**src/rtl/vedic_pkg.sv**
```systemverilog
// Shared types and constants for the nibble-serial adder datapath.
package vedic_pkg;

  typedef enum logic [1:0] {IDLE, RUN, DONE} add_state_t;

  localparam int NIB_W = 4;

endpackage

```
**src/rtl/nibble_serial_add_ctrl_if.sv**
```systemverilog
// Request/response bundle for nibble_serial_add_ctrl; master = requesters and sink, slave = controller.
interface nibble_serial_add_ctrl_if #(
  parameter int WIDTH   = 16,
  parameter int NUM_REQ = 2
);
  localparam int ID_W = $clog2(NUM_REQ);

  logic [NUM_REQ-1:0]            req_valid;
  logic [NUM_REQ-1:0]            req_ready;
  logic [NUM_REQ-1:0][WIDTH-1:0] req_a;
  logic [NUM_REQ-1:0][WIDTH-1:0] req_b;
  logic [NUM_REQ-1:0]            req_cin;
  logic                          rsp_valid;
  logic                          rsp_ready;
  logic [WIDTH-1:0]              rsp_sum;
  logic                          rsp_cout;
  logic [ID_W-1:0]               rsp_id;

  modport master (
    output req_valid, req_a, req_b, req_cin, rsp_ready,
    input  req_ready, rsp_valid, rsp_sum, rsp_cout, rsp_id
  );

  modport slave (
    input  req_valid, req_a, req_b, req_cin, rsp_ready,
    output req_ready, rsp_valid, rsp_sum, rsp_cout, rsp_id
  );

endinterface

```
**src/rtl/nibble_serial_add_ctrl_nibble_add4.sv**
```systemverilog
// Combinational 4-bit ripple-carry slice built from full_adder cells.
module full_adder (
  input  logic a,
  input  logic b,
  input  logic cin,
  output logic sum,
  output logic cout
);
  assign sum  = a ^ b ^ cin;
  assign cout = (a & b) | (cin & (a ^ b));
endmodule

module nibble_add4
  import vedic_pkg::*;
(
  input  logic [NIB_W-1:0] a,
  input  logic [NIB_W-1:0] b,
  input  logic             cin,
  output logic [NIB_W-1:0] sum,
  output logic             cout
);
  logic [NIB_W:0] c;

  assign c[0] = cin;

  for (genvar i = 0; i < NIB_W; i++) begin : g_fa
    full_adder u_fa (
      .a   (a[i]),
      .b   (b[i]),
      .cin (c[i]),
      .sum (sum[i]),
      .cout(c[i+1])
    );
  end

  assign cout = c[NIB_W];
endmodule

```
**src/rtl/nibble_serial_add_ctrl.sv**
```systemverilog
// Round-robin arbitrated WIDTH-bit adder that reuses one 4-bit slice, one nibble per cycle.
module nibble_serial_add_ctrl
  import vedic_pkg::*;
#(
  parameter int WIDTH   = 16,
  parameter int NUM_REQ = 2
) (
  input  logic                     clk,
  input  logic                     rst,
  nibble_serial_add_ctrl_if.slave  bus,
  output logic                     busy
);
  localparam int NIB   = WIDTH / NIB_W;
  localparam int ID_W  = $clog2(NUM_REQ);
  localparam int IDX_W = (NIB > 1) ? $clog2(NIB) : 1;

  add_state_t state, state_nxt;

  logic [ID_W-1:0]             rr_ptr, grant, rsp_id_q;
  logic                        any_req;
  logic [IDX_W-1:0]            nib_idx;
  logic                        carry;
  logic [NIB-1:0][NIB_W-1:0]   a_q, b_q, sum_q;
  logic                        rsp_valid_q, rsp_cout_q;
  logic [NIB_W-1:0]            s_sum;
  logic                        s_cout;
  logic                        last_nib;

  assign last_nib = (nib_idx == IDX_W'(NIB - 1));

  // First valid requester at or after rr_ptr, wrapping at NUM_REQ.
  always_comb begin
    any_req = 1'b0;
    grant   = '0;
    for (int unsigned k = 0; k < NUM_REQ; k++) begin
      if (!any_req && bus.req_valid[(32'(rr_ptr) + k) % NUM_REQ]) begin
        any_req = 1'b1;
        grant   = ID_W'((32'(rr_ptr) + k) % NUM_REQ);
      end
    end
  end

  // Gated by rst so nothing can be accepted while reset is held.
  always_comb begin
    bus.req_ready = '0;
    if (state == IDLE && any_req && !rst) bus.req_ready[grant] = 1'b1;
  end

  always_comb begin
    state_nxt = state;
    unique case (state)
      IDLE:    if (any_req)       state_nxt = RUN;
      RUN:     if (last_nib)      state_nxt = DONE;
      DONE:    if (bus.rsp_ready) state_nxt = IDLE;
      default:                    state_nxt = IDLE;
    endcase
  end

  nibble_add4 u_add (
    .a   (a_q[nib_idx]),
    .b   (b_q[nib_idx]),
    .cin (carry),
    .sum (s_sum),
    .cout(s_cout)
  );

  always_ff @(posedge clk or posedge rst) begin
    if (rst) begin
      state       <= IDLE;
      rr_ptr      <= '0;
      nib_idx     <= '0;
      carry       <= 1'b0;
      a_q         <= '0;
      b_q         <= '0;
      sum_q       <= '0;
      rsp_valid_q <= 1'b0;
      rsp_cout_q  <= 1'b0;
      rsp_id_q    <= '0;
    end else begin
      state <= state_nxt;
      unique case (state)
        IDLE: begin
          if (any_req) begin
            a_q      <= bus.req_a[grant];
            b_q      <= bus.req_b[grant];
            rsp_id_q <= grant;
            carry    <= bus.req_cin[grant];
            nib_idx  <= '0;
            rr_ptr   <= (grant == ID_W'(NUM_REQ - 1)) ? '0 : grant + 1'b1;
          end
        end
        RUN: begin
          sum_q[nib_idx] <= s_sum;
          carry          <= s_cout;
          nib_idx        <= nib_idx + 1'b1;
          if (last_nib) begin
            rsp_valid_q <= 1'b1;
            rsp_cout_q  <= s_cout;
          end
        end
        DONE: begin
          if (bus.rsp_ready) rsp_valid_q <= 1'b0;
        end
        default: ;
      endcase
    end
  end

  assign bus.rsp_valid = rsp_valid_q;
  assign bus.rsp_sum   = sum_q;
  assign bus.rsp_cout  = rsp_cout_q;
  assign bus.rsp_id    = rsp_id_q;
  assign busy          = (state != IDLE);

endmodule

```
**src/flat_wrapper.sv**
```systemverilog
// flat-port wrapper written by rule: the top's interface ports become plain ports
module nibble_serial_add_ctrl_flat import vedic_pkg::*;
#(
  parameter int WIDTH   = 16,
  parameter int NUM_REQ = 2
)
  (clk, rst, busy, bus_req_valid, bus_req_a, bus_req_b, bus_req_cin, bus_rsp_ready, bus_req_ready, bus_rsp_valid, bus_rsp_sum, bus_rsp_cout, bus_rsp_id);
  nibble_serial_add_ctrl_if #(.WIDTH(WIDTH), .NUM_REQ(NUM_REQ)) bus_i ();
  input  logic clk;
  input  logic rst;
  output logic busy;
  input wire logic [$bits(bus_i.req_valid)-1:0] bus_req_valid;
  input wire logic [$bits(bus_i.req_a)-1:0] bus_req_a;
  input wire logic [$bits(bus_i.req_b)-1:0] bus_req_b;
  input wire logic [$bits(bus_i.req_cin)-1:0] bus_req_cin;
  input wire logic [$bits(bus_i.rsp_ready)-1:0] bus_rsp_ready;
  output wire logic [$bits(bus_i.req_ready)-1:0] bus_req_ready;
  output wire logic [$bits(bus_i.rsp_valid)-1:0] bus_rsp_valid;
  output wire logic [$bits(bus_i.rsp_sum)-1:0] bus_rsp_sum;
  output wire logic [$bits(bus_i.rsp_cout)-1:0] bus_rsp_cout;
  output wire logic [$bits(bus_i.rsp_id)-1:0] bus_rsp_id;
  assign bus_i.req_valid = bus_req_valid;
  assign bus_i.req_a = bus_req_a;
  assign bus_i.req_b = bus_req_b;
  assign bus_i.req_cin = bus_req_cin;
  assign bus_i.rsp_ready = bus_rsp_ready;
  assign bus_req_ready = bus_i.req_ready;
  assign bus_rsp_valid = bus_i.rsp_valid;
  assign bus_rsp_sum = bus_i.rsp_sum;
  assign bus_rsp_cout = bus_i.rsp_cout;
  assign bus_rsp_id = bus_i.rsp_id;
  nibble_serial_add_ctrl #(.WIDTH(WIDTH), .NUM_REQ(NUM_REQ)) u_core (.clk(clk), .rst(rst), .bus(bus_i), .busy(busy));
endmodule
```
**config.mk**
```make
export PLATFORM = asap7
export DESIGN_NAME = nibble_serial_add_ctrl_flat
export DESIGN_NICKNAME = d
export VERILOG_FILES = /design/src/rtl/vedic_pkg.sv /design/src/rtl/nibble_serial_add_ctrl_if.sv /design/src/rtl/nibble_serial_add_ctrl_nibble_add4.sv /design/src/rtl/nibble_serial_add_ctrl.sv /design/src/flat_wrapper.sv
export SDC_FILE = /design/constraint.sdc
export NUM_CORES = 1
export LEC_CHECK = 0
export BUFFER_PORTS_ARGS = -buffer_cell BUFx2_ASAP7_75t_R
export CAP_MARGIN = 5
export CORE_UTILIZATION = 55
export CORNER = WC
export CTS_CLUSTER_SIZE = 20
export DETAILED_ROUTE_END_ITERATION = 10
export HOLD_SLACK_MARGIN = 12.0
export PLACE_DENSITY_LB_ADDON = 0.3
export SLEW_MARGIN = 0
export SYNTH_ARGS = -nofsm -noshare
export SYNTH_HDL_FRONTEND = slang
export SYNTH_SLANG_ARGS = --single-unit
```
**constraint.sdc**
```tcl
# times in ps, capacitances in fF
create_clock -name clk -period 1080 [get_ports clk]
set_input_delay 162 -clock clk [delete_from_list [all_inputs] [get_ports clk]]
set_output_delay 162 -clock clk [all_outputs]
set_load 0.5 [all_outputs]
```
# After elaboration in Yosys (flattened, before gate mapping)
# Cells that the tools add are included.
[totals]
regBits = 57
latch_bits = 0
ram_bits = 0
mem_bits_ro = 0
inputBits = 71
output_inout_bits = 22
wordCells = 106
mem_count = 0
[classes]
add_sub_neg = 3
multipliers = 0
n_div = 0
n_lt_le_gt_ge = 6
n_eq_ne = 6
shift = 0
mux = 36
bitwise = 20
reduce_logical = 16
[op_table]
columns = ["operator", "n"]
rows = [
  ["16-bit two-way mux", 4],
  ["4-bit binary-select mux with 2-bit select", 2],
  ["16-bit bitwise mux", 1],
  ["1-bit two-way mux", 15],
  ["4-bit two-way mux", 3],
  ["2-bit two-way mux", 5],
  ["1-bit AND", 8],
  ["4-bit demux with 2-bit select", 1],
  ["1-bit bitwise XOR", 8],
  ["1-bit by 2-bit < comparator with 1-bit output, second input constant", 3],
  ["2-bit case mux with 3 select lines", 1],
  ["2-bit AND reduction", 3],
  ["3-bit AND reduction", 2],
  ["2-bit nonzero test", 3],
  ["1-bit logical AND", 5],
  ["2-bit equality test, second input constant", 2],
  ["2-bit by 1-bit != test with 1-bit output, second input constant", 2],
  ["1-bit bitwise OR", 4],
  ["1-bit case mux with 2 select lines", 2],
  ["2-bit case mux with 2 select lines", 1],
  ["2-bit by 3-bit < comparator with 1-bit output, second input constant", 1],
  ["1-bit adder, second input constant", 2],
  ["2-bit by 1-bit adder with 2-bit output, second input constant", 1],
  ["2-bit by 1-bit equality test with 1-bit output, second input constant", 1],
  ["other kinds (6)", 7],
]

# Depth between registers and ports, before layout
# Gate-level depths: netlist (run 1).
[logic_depth]
ltp_word = 12
ltp_mapped = 14

# Cells and area by module
# From an unflattened synthesis (run 1), not the netlist that was laid out.
[hier_totals]
hier_cells = 289
hier_area_um2 = 43.507
[by_module_without_submodules]
columns = ["mod", "instances", "cells_each", "area_each_um2", "seq_area_each_um2"]
rows = [
  ["nibble_serial_add_ctrl", 1, 277, 42.107, 21.608],
  ["full_adder", 4, 3, 0.350, 0.000],
]

# Worst setup path after synthesis (run 1)
# Ideal clock, no wire load.
[synth_timing]
path_kind = "input -> output"
from = "input rst"
to = "output bus_req_ready[0]"
arrival_time_ps = 540.6
required_time_ps = 918.0
setup_slack_ps = 377.4
cell_stages = 2
path_cell_list = "INVx1 > AND3x1"
[synth_between]
elab_chain_cells = 3
[synth_lines]
columns = ["item", "line", "source"]
rows = [
  ["start: declaration", "flat_wrapper.sv:10", "input logic rst;"],
  ["1-bit zero test", "nibble_serial_add_ctrl.sv:46", "if (state == IDLE && any_req && !rst) bus.req_ready[grant] = 1'b1;"],
  ["1-bit logical AND", "nibble_serial_add_ctrl.sv:46", ""],
  ["2-bit two-way mux", "nibble_serial_add_ctrl.sv:46", ""],
  ["end: declaration", "flat_wrapper.sv:17", "output wire logic [$bits(bus_i.req_ready)-1:0] bus_req_ready;"],
]
# Every way passes these cells.

# Final worst setup path (run 1)
[layout_timing]
from = "register u_core.nib_idx[1]"
to = "register u_core.sum_q (netlist bit u_core.bus.rsp_sum[7])"
[layout_between]
elab_chain_cells = 11
[layout_lines]
columns = ["item", "line", "source"]
rows = [
  ["start: declaration", "nibble_serial_add_ctrl.sv:21", "logic [IDX_W-1:0] nib_idx;"],
  ["start signal: assignment", "nibble_serial_add_ctrl.sv:95", "nib_idx <= nib_idx + 1'b1;"],
  ["4-bit binary-select mux with 2-bit select, on equally long branches", "nibble_serial_add_ctrl.sv:60, nibble_serial_add_ctrl.sv:61", ""],
  ["4-bit two-way mux, on equally long branches", "nibble_serial_add_ctrl.sv:60, nibble_serial_add_ctrl.sv:61", ""],
  ["1-bit bitwise XOR", "nibble_serial_add_ctrl_nibble_add4.sv:10", "assign cout = (a & b) | (cin & (a ^ b));"],
  ["1-bit AND", "nibble_serial_add_ctrl_nibble_add4.sv:10", ""],
  ["1-bit bitwise OR", "nibble_serial_add_ctrl_nibble_add4.sv:10", ""],
  ["1-bit AND", "nibble_serial_add_ctrl_nibble_add4.sv:10", ""],
  ["1-bit bitwise OR", "nibble_serial_add_ctrl_nibble_add4.sv:10", ""],
  ["1-bit AND", "nibble_serial_add_ctrl_nibble_add4.sv:10", ""],
  ["1-bit bitwise OR", "nibble_serial_add_ctrl_nibble_add4.sv:10", ""],
  ["1-bit bitwise XOR", "nibble_serial_add_ctrl_nibble_add4.sv:9", "assign sum = a ^ b ^ cin;"],
  ["16-bit bitwise mux (*)", "nibble_serial_add_ctrl.sv:93", "sum_q[nib_idx] <= s_sum;"],
  ["end signal: indexed assignment", "nibble_serial_add_ctrl.sv:93", ""],
  ["end: declaration", "nibble_serial_add_ctrl.sv:23", "logic [NIB-1:0][NIB_W-1:0] a_q, b_q, sum_q;"],
]
# Every way passes the cells marked *; elsewhere a longest branch is shown, timed or not. The select of a mux whose other input is x is not followed.
# A chain may end at the register's enable or synchronous reset.

==> results of run 1 <==
worst max-delay path by stage:
stage,endpoint,startpoint,slack [ps]
2_1_floorplan,bus_req_ready[0],rst,377
3_3_place_gp,u_core.bus.rsp_sum[7],u_core.nib_idx[1],320
3_5_place_dp,u_core.bus.rsp_sum[7],u_core.nib_idx[1],303
4_1_cts,u_core.bus.rsp_sum[7],u_core.nib_idx[1],298
5_1_grt,u_core.bus.rsp_sum[7],u_core.nib_idx[1],258
6_report,u_core.bus.rsp_sum[7],u_core.nib_idx[1],297
power groups by stage:
stage / clock network (mW) / registers [mW] / logic (mW)
after global placement: 0 / 0.107 / 0.171
after global routing: 0.0307 / 0.108 / 0.183
after CTS: 0.0292 / 0.106 / 0.174
after detailed placement: 0 / 0.107 / 0.174
after floorplan: 0 / 0.100 / 0.158
final: 0.0291 / 0.106 / 0.173
cell type report:
class | instances | area (sq um)
tie cells | 57 | 2.49
well taps | 64 | 1.87
fillers | 416 | 22.7
repair buffers | 94 | 6.85
inverters | 65 | 2.93
multi-input cells | 143 | 16.9
clock buffers | 14 | 1.22
flip-flops and latches | 57 | 21.6
state kept, by name, summed over array words and instances (netlist names):
signal and count:
u_core.a_q 16, u_core.b_q 16, u_core.bus.rsp_sum 16, u_core.nib_idx 2, u_core.state 2, u_core.bus.rsp_cout 1
u_core.bus.rsp_id 1, u_core.bus.rsp_valid 1, u_core.carry 1, u_core.rr_ptr 1
layout by cell type, fill, tap and decap left out, drive strengths merged, types with 3 or more instances in the layout:
cell       netlist  routed
OA211            8       8
DFFASRHQN       57      57
AO222           32      32
FA               4       4
AOI21            3       3
AO21            10      10
NAND2           38      38
BUF             21     108
OR3              3       3
INV             65      65
AND2             3       3
AND3             4       4
OA21            28      28
TIEHI            1      57
metrics by stage:
stage | instance area [sq um] | std cells | setup slack (ps) | util
6_report | 53.8 | 494 | 297 | 0.704
5_1_grt | 53.8 | 494 | 258 | 0.704
4_1_cts | 53.8 | 494 | 298 | 0.704
3_5_place_dp | 52.6 | 480 | 303 | 0.688
3_3_place_gp | 52.6 | 480 | 320 | 0.688
2_1_floorplan | 45.8 | 343 | 377 | -
metal layers:
metal  part of all wire  routed length [microns]  vias to the layer above
M7                    0                        0                        -
M4                0.083                       71                       55
M3                 0.48                      410                      183
M1                    -                        -                     1194
M6                    0                        0                        0
M5                0.084                       72                        0
M2                 0.35                      304                     1664
logic make-up after synthesis:
family	after synthesis	synth area share
adders and majority gates	4	0.0188
other	1	0.00101
AOI/OAI and AO/OA	84	0.253
buffers and inverters	86	0.112
DFF	57	0.498
and+or+nand+nor	55	0.117
worst register-to-register path: cells and delay by family (launching register included):
family	cells	stage delay [ps]
flip-flops	1	179
AND/OR/NAND/NOR	2	70
AO/OA/AOI/OAI	3	137
adder cells (fa/ha/maj)	3	191
buffers and inverters	3	178
==> flow_summary.yaml, run 1 <==
outcome:
  status: "complete, no violations"
synth:
  synthCells: 287
  syn_area_per_cell_sq_um: 0.151
  synth_top_cell_area_share: 0.498
  synth_top_area_cell: "DFFASRHQNx1"
  yosysMostFrequentCell: "INVx1"
  ys_types: 27
  ys_warn_count: 1
  async_reset_ff_frac: 1.00
  synthFlopType: "DFFASRHQNx1"
  synthesis.area_sq_um: 43.4
  synth.area.top_cells: "DFFASRHQNx1, AO222x2, NAND2x1"
  yosysSeqAreaShare: 0.498
  ys_ff_latch: 57
  synth_commonest_cells: "INVx1, DFFASRHQNx1, NAND2x1"
worst_setup_path:
  r2r_end: "u_core.bus.rsp_sum[7]"
  path_class: "reg2reg"
  slowest_delay_ps: 179
  worstReg2RegStart: "u_core.nib_idx[1]"
  r2r_slack_ps: 297
  cp-end-kind: "flop"
  crit_slowest_cell: "DFFASRHQNx1"
  crit_fanout: 24
  critical_path_required_ps: 1139
  worst-path-stages: 11
  start_kind: "flop"
  cp_common_cell: "FAx1"
  arrival_ps: 842
  rr_worst_depth: 11
  crit_family: "adder cells"
  critPathBufInv: 3
  crit_chain: "BUFx2 > NAND2x1 > OA211x2 > AO21x1 > FAx1 > INVx1 > FAx1 > INVx1 > FAx1 > NAND2x1 > OA21x2"
pwr:
  switchingPower_mw: 0.117
  irDropWorstVdd_uv: 1980
  switching_share: 0.379
  combinationalPowerShare: 0.562
  power_mw: 0.308
  p_clk_frac: 0.094
  leakage_nw: 442
  pwr-share-seq: 0.344
  powerDensity_nw_per_um2: 5720
  intPower_mw: 0.191
route:
  drtPass1Iterations: 4
  drt_wl_total_microns: 859
  viasPerCell: 6.27
  drcViolationCount: 0
  vias: 3096
  wire_per_inst_microns: 1.74
  ant_nets: 0
  drt-initial-drc-count: 99
sta:
  setup-tns-final_ps: 0
  whs_ps: 85.0
  tightest_slew_ps: 209
  period_share: 0.725
  fmax_ghz: 1.28
  rsz0062_at_grt: "no"
  final_hold_viol_count: 0
  setup_viol: 0
  fin_worst_skew_ps: 8.26
  period_minus_slack_ps: 783
  slew_headroom: 0.348
  report.final.slew_viol_count: 0
layout:
  nets: 502
  diodes: 0
  area_delta_synth_final_pct: 24.1
  layout-drive-gt1-share: 0.435
clock_network:
  cts.clk_slew.worst_paths_ps: 42
  cts_tree: "done"
  cts-root-buf: "BUFx2"
  clk_latency_ps: 89
  cts_sinks: 57
  ctsHoldBuffers: 0
  cts-resized-gates: 0
  clock_path_buffers: 2
  postCtsSetupRepairBufs: 0
  cts_made_buffers: 9
  htree_levels: 3
placement:
  gp_congestion: 0.557
  port_buffers: 92
  dp_hpwl_microns: 682
floorplan:
  die_width_microns: 10.9
  start_util: 0.567
  rows: 32
  dieHeight_microns: 10.9
  ios: 93
  core-area_sq_um: 76.5
  die_area_sq_um: 118
global_route:
  grt_util_m3: 0.171
  grt_overflow: 0
  grtUsageTotal: 0.0916
  grt_pass1_vias: 3049
  grt_max_degree: 35
  busiest_layer: "M2"
  grt_util_m4: 0.0348
  use_m2: 0.193
  grt_pass1_wl_microns: 1410
min_path:
  holdCritPathClass: "reg2reg"
  min_delay_worst_endpoint: "u_core.bus.rsp_valid"
  hp-start: "u_core.bus.rsp_valid"
  holdPathStages: 1
flow_run:
  maxCapViolations: 0
Power figures use the tool's default switching activity.
==> run 2: changes to the inputs <==
- ABC_AREA: default -> 1
- CORE_UTILIZATION: 55 -> 50
- clock period: 1080 -> 635 ps (I/O delays scaled with it)
==> run 2 against run 1 <==
Effect of this change: sequential power increased by 55%; non-clock buffer count increased by 17; worst setup slack worse by 290 ps; clock skew shrank 0.66 ps; design area up 25%; clock power up 130%; routed wire length rose by 21%; largest power group unchanged; maximum frequency up 24%.
==> flow_summary.yaml, run 2 <==
outcome:
  status: "complete, no violations"
clock_network:
  cts_sinks: 57
  clk_latency_ps: 91
  ctsHoldBuffers: 0
  cts-root-buf: "BUFx2"
  htree_levels: 3
  cts_tree: "done"
  cts_made_buffers: 9
  cts.clk_slew.worst_paths_ps: 44
  clock_path_buffers: 2
floorplan:
  start_util: 0.512
  die_width_microns: 12.4
  rows: 38
  ios: 93
  die_area_sq_um: 155
  dieHeight_microns: 12.4
  core-area_sq_um: 106
worst_setup_path:
  rr_worst_depth: 14
  crit_fanout: 7
  r2r_end: "u_core.bus.rsp_sum[15]"
  arrival_ps: 694
  worstReg2RegStart: "u_core.nib_idx[0]"
  critical_path_required_ps: 699
  r2r_slack_ps: 4
  cp-end-kind: "flop"
  path_class: "reg2reg"
  start_kind: "flop"
sta:
  period_share: 0.993
  report.final.slew_viol_count: 0
  worst_slack_ps: 4.47
  tightest_slew_ps: 237
  fin_worst_skew_ps: 7.60
  rsz0062_at_grt: "yes"
  setup-tns-final_ps: 0
  setup_viol: 0
  slew_headroom: 0.259
  final_hold_viol_count: 0
  period_minus_slack_ps: 631
  fmax_ghz: 1.59
  whs_ps: 21.7
layout:
  final_cell_mix: "BUFx2, INVx1, DFFASRHQNx1, TIEHIx1, OAI21x1"
  fill_cells: 595
  multi_input_area_sq_um: 27.4
  seq_area_sq_um: 21.6
  design_area_sq_um: 67.1
  nets: 652
  fin_util: 0.630
  diodes: 0
  layout.cells.non_filler: 658
  layout-drive-gt1-share: 0.301
  final_common_cell: "BUFx2"
  area_delta_synth_final_pct: 23.3
route:
  drtPass1Iterations: 3
  drt_wl_total_microns: 1040
  vias: 4029
  wire_per_inst_microns: 1.58
  ant_nets: 0
  drcViolationCount: 0
  viasPerCell: 6.12
  drt-initial-drc-count: 122
global_route:
  grtUsageTotal: 0.0866
  grt_overflow: 0
  grt_pass1_vias: 3956
  grt_max_degree: 59
  grt_pass1_wl_microns: 1740
synth:
  ys_ff_latch: 57
  synth_top_cell_area_share: 0.397
  yosysMostFrequentCell: "INVx1"
  synthFlopType: "DFFASRHQNx1"
  ys_types: 22
  synth_commonest_cells: "INVx1, DFFASRHQNx1, OAI21x1"
  ys_warn_count: 1
  synthCells: 426
  yosysSeqAreaShare: 0.397
  async_reset_ff_frac: 1.00
  synth_top_area_cell: "DFFASRHQNx1"
  synthesis.area_sq_um: 54.4
  synth.area.top_cells: "DFFASRHQNx1, OAI21x1, NAND2x1"
  syn_area_per_cell_sq_um: 0.128
placement:
  dp.cells: 638
  gp_congestion: 0.571
  dpl_worst_slack_ps: -12.2
  dpl_cell_area_sq_um: 65.0
  dp_hpwl_microns: 837
  port_buffers: 92
pwr:
  irDropWorstVdd_uv: 4100
  power_mw: 0.564
  powerDensity_nw_per_um2: 8410
  leakage_nw: 589
min_path:
  holdCritPathClass: "in2async"
flow_run:
  maxCapViolations: 0
==> run 2: logic make-up (layout without fill, tap and decap cells) <==
family                     count (synthesis)  in the layout  share of synthesized area
other                                      1             57                   0.000804
and+or+nand+nor                          134            134                      0.225
buffers and inverters                     97            197                     0.0981
AOI/OAI and AO/OA                        133            133                      0.264
DFF                                       57             57                      0.397
adders and majority gates                  4              4                     0.0150
==> run 2: cell type report <==
class	instances	share of cell area
tie cells	57	0.0372
flip-flops and latches	57	0.322
well taps	76	0.0330
inverters	70	0.0472
multi-input cells	271	0.409
repair buffers	111	0.125
clock buffers	16	0.0263
==> run 2: worst max-delay path, stage by stage (launching register included) <==
cell	delay, ps
DFFASRHQNx1	118
INVx2	38
AO21x1	34
AO21x1	27
NAND2x1	21
FAx1	36
INVx1	27
FAx1	33
INVx1	27
FAx1	33
INVx1	27
FAx1	82
INVx1	35
AND3x1	42
AO21x1	25
==> run 2: per-layer routing <==
| layer | GRT usage | wire length (microns) | vias up |
|---|---|---|---|
| M1 | - | - | 1595 |
| M2 | 0.194 | 375 | 2142 |
| M3 | 0.171 | 519 | 229 |
| M4 | 0.0274 | 91 | 63 |
| M5 | 0.0343 | 55 | 0 |
| M6 | 0 | 0 | 0 |
| M7 | 0 | 0 | - |
==> run 2: what timing repair did <==
item,in CTS,in global routing
pin swaps,1,0
hold endpoints to repair,0,0
endpoints found under the setup margin,2,3
setup buffers,3,1
gates resized for setup,1,0
==> run 2: worst max path at each step <==
stage | from | endpoint | slack [ps] | cells after the start
2_1_floorplan | u_core.nib_idx[1] | u_core.bus.rsp_sum[15] | -26 | 14
3_3_place_gp | u_core.nib_idx[1] | u_core.bus.rsp_sum[15] | 0.1 | 13
3_5_place_dp | u_core.nib_idx[1] | u_core.bus.rsp_sum[15] | -12 | 13
4_1_cts | u_core.nib_idx[0] | u_core.bus.rsp_sum[15] | 0.2 | 14
5_1_grt | u_core.nib_idx[0] | u_core.bus.rsp_sum[15] | -32 | 14
6_report | u_core.nib_idx[0] | u_core.bus.rsp_sum[15] | 4 | 14
==> run 2: power by group <==
group          switching, mW  leakage (nW)  internal, mW
sequential            0.0243           131         0.140
combinational          0.186           428         0.148
clock                 0.0284          29.7        0.0371
total                  0.239           589         0.325
==> run 3: changes to the inputs <==
- CELL_PAD_IN_SITES_DETAIL_PLACEMENT: default -> 1
- CELL_PAD_IN_SITES_GLOBAL_PLACEMENT: default -> 2
- CORE_UTILIZATION: 50 -> 32
==> run 3 against run 2 <==
Effect of this change: total power grew 1.6%; maximum frequency up 0.65%; clock power rose by 6.4%; die area up 46%; sequential cell count did not move; largest power group unchanged.
==> flow_summary.yaml, run 3 (synthesis gave the netlist of run 2 again) <==
placement:
  dpl_worst_slack_ps: -2.13
  port_buffers: 92
  gp_congestion: 0.567
  dpl_cell_area_sq_um: 65.7
  dp_hpwl_microns: 916
pwr:
  irDropWorstVdd_uv: 2630
  switchingPower_mw: 0.244
  p_clk_frac: 0.122
  pwr-share-seq: 0.287
  intPower_mw: 0.329
  switching_share: 0.425
  combinationalPowerShare: 0.592
  powerDensity_nw_per_um2: 8420
  power_mw: 0.573
  leakage_nw: 598
route:
  vias: 4016
  viasPerCell: 5.90
  drcViolationCount: 0
  drt_wl_total_microns: 1140
  ant_nets: 0
  drt-initial-drc-count: 68
  wire_per_inst_microns: 1.67
  drtPass1Iterations: 4
floorplan:
  die_width_microns: 15.0
  dieHeight_microns: 15.0
  ios: 93
  core-area_sq_um: 164
  die_area_sq_um: 226
  start_util: 0.331
  rows: 47
global_route:
  grt_max_degree: 69
  grtUsageTotal: 0.0641
  grt_overflow: 0
  grt_pass1_wl_microns: 1890
  grt_pass1_vias: 4099
sta:
  period_minus_slack_ps: 626
  worst_slack_ps: 8.54
  tightest_slew_ps: 228
  rsz0062_at_grt: "yes"
  slew_headroom: 0.286
  final_hold_viol_count: 0
  report.final.slew_viol_count: 0
  fin_worst_skew_ps: 5.70
  setup_viol: 0
  whs_ps: 36.7
  fmax_ghz: 1.60
  period_share: 0.987
layout:
  final_common_cell: "BUFx2"
  diodes: 0
  design_area_sq_um: 68.1
  seq_area_sq_um: 21.6
  layout-drive-gt1-share: 0.305
  fin_util: 0.414
  final_cell_mix: "BUFx2, INVx1, DFFASRHQNx1, TIEHIx1, OAI21x1"
  fill_cells: 1094
  area_delta_synth_final_pct: 25.1
  nets: 657
  multi_input_area_sq_um: 27.4
min_path:
  holdCritPathClass: "in2async"
worst_setup_path:
  arrival_ps: 686
  cp-end-kind: "flop"
  critical_path_required_ps: 695
  crit_fanout: 7
  r2r_slack_ps: 9
  start_kind: "flop"
  path_class: "reg2reg"
clock_network:
  cts_tree: "done"
  cts_sinks: 57
  htree_levels: 3
  clock_path_buffers: 2
  cts.clk_slew.worst_paths_ps: 30
  clk_latency_ps: 89
  cts-root-buf: "BUFx4"
  cts_made_buffers: 9
outcome:
  status: "complete, no violations"
flow_run:
  maxCapViolations: 0
[run 3: stage by stage]
step,instances,TNS [ps]
floorplan,482,-28.5
global placement,658,0
detailed placement,658,-2.13
CTS,674,0
global route,681,-15.4
finish,681,0
[run 3: path summary, 6_finish.rpt]
kind	start	depth (start not counted)	endpoint
worst max register to register	u_core.nib_idx[0]	14	u_core.bus.rsp_sum[15]
max in group asynchronous	rst	3	u_core.bus.rsp_sum[2]
worst max-delay path	u_core.nib_idx[0]	14	u_core.bus.rsp_sum[15]
min in group clk	bus_rsp_ready	3	u_core.state[1]
worst min register to register	u_core.bus.rsp_sum[5]	1	u_core.bus.rsp_sum[5]
worst min-delay path	rst	2	u_core.a_q[6]
[run 3: routing by layer]
| layer | up-vias | GRT usage | wire [microns] |
|---|---|---|---|
| M1 | 1605 | - | - |
| M2 | 2187 | 0.146 | 457 |
| M3 | 168 | 0.120 | 536 |
| M4 | 56 | 0.0228 | 82 |
| M5 | 0 | 0.0252 | 59 |
| M6 | 0 | 0 | 0 |
| M7 | - | 0 | 0 |
[run 3: worst max-delay path, cell delays in order, from the launching register on]
cell,delay [ps]
DFFASRHQNx1,115
BUFx6f,44
AO21x1,33
AO21x1,35
NAND2x1,27
FAx1,33
INVx1,26
FAx1,28
INVx1,26
FAx1,29
INVx1,26
FAx1,78
INVx1,33
AND3x1,41
AO21x1,24
[run 3: final cells by class]
cell class / count / share of cell area
clock inverter: 3 / 0.00343
timing repair inverter: 1 / 0.000642
multi-input combinational: 271 / 0.403
sequential: 57 / 0.317
clock buffer: 13 / 0.0236
tie: 57 / 0.0366
inverter: 70 / 0.0465
timing repair buffer: 115 / 0.129
tap: 94 / 0.0403
[run 3: what timing repair did]
item                                    4_1_cts  5_1_grt
setup buffers                                 0        6
pin swaps                                     0        1
hold buffers                                  0        0
cloned                                        0        1
gates resized for setup                       1        0
endpoints found under the setup margin        1        2
[run 3: power by group through the flow]
stage	registers [mW]	clock network [mW]	logic (mW)
after floorplan	0.161	0	0.272
after global placement	0.167	0	0.333
after detailed placement	0.166	0	0.337
after CTS	0.165	0.0713	0.338
after global routing	0.167	0.0739	0.362
final	0.164	0.0697	0.339
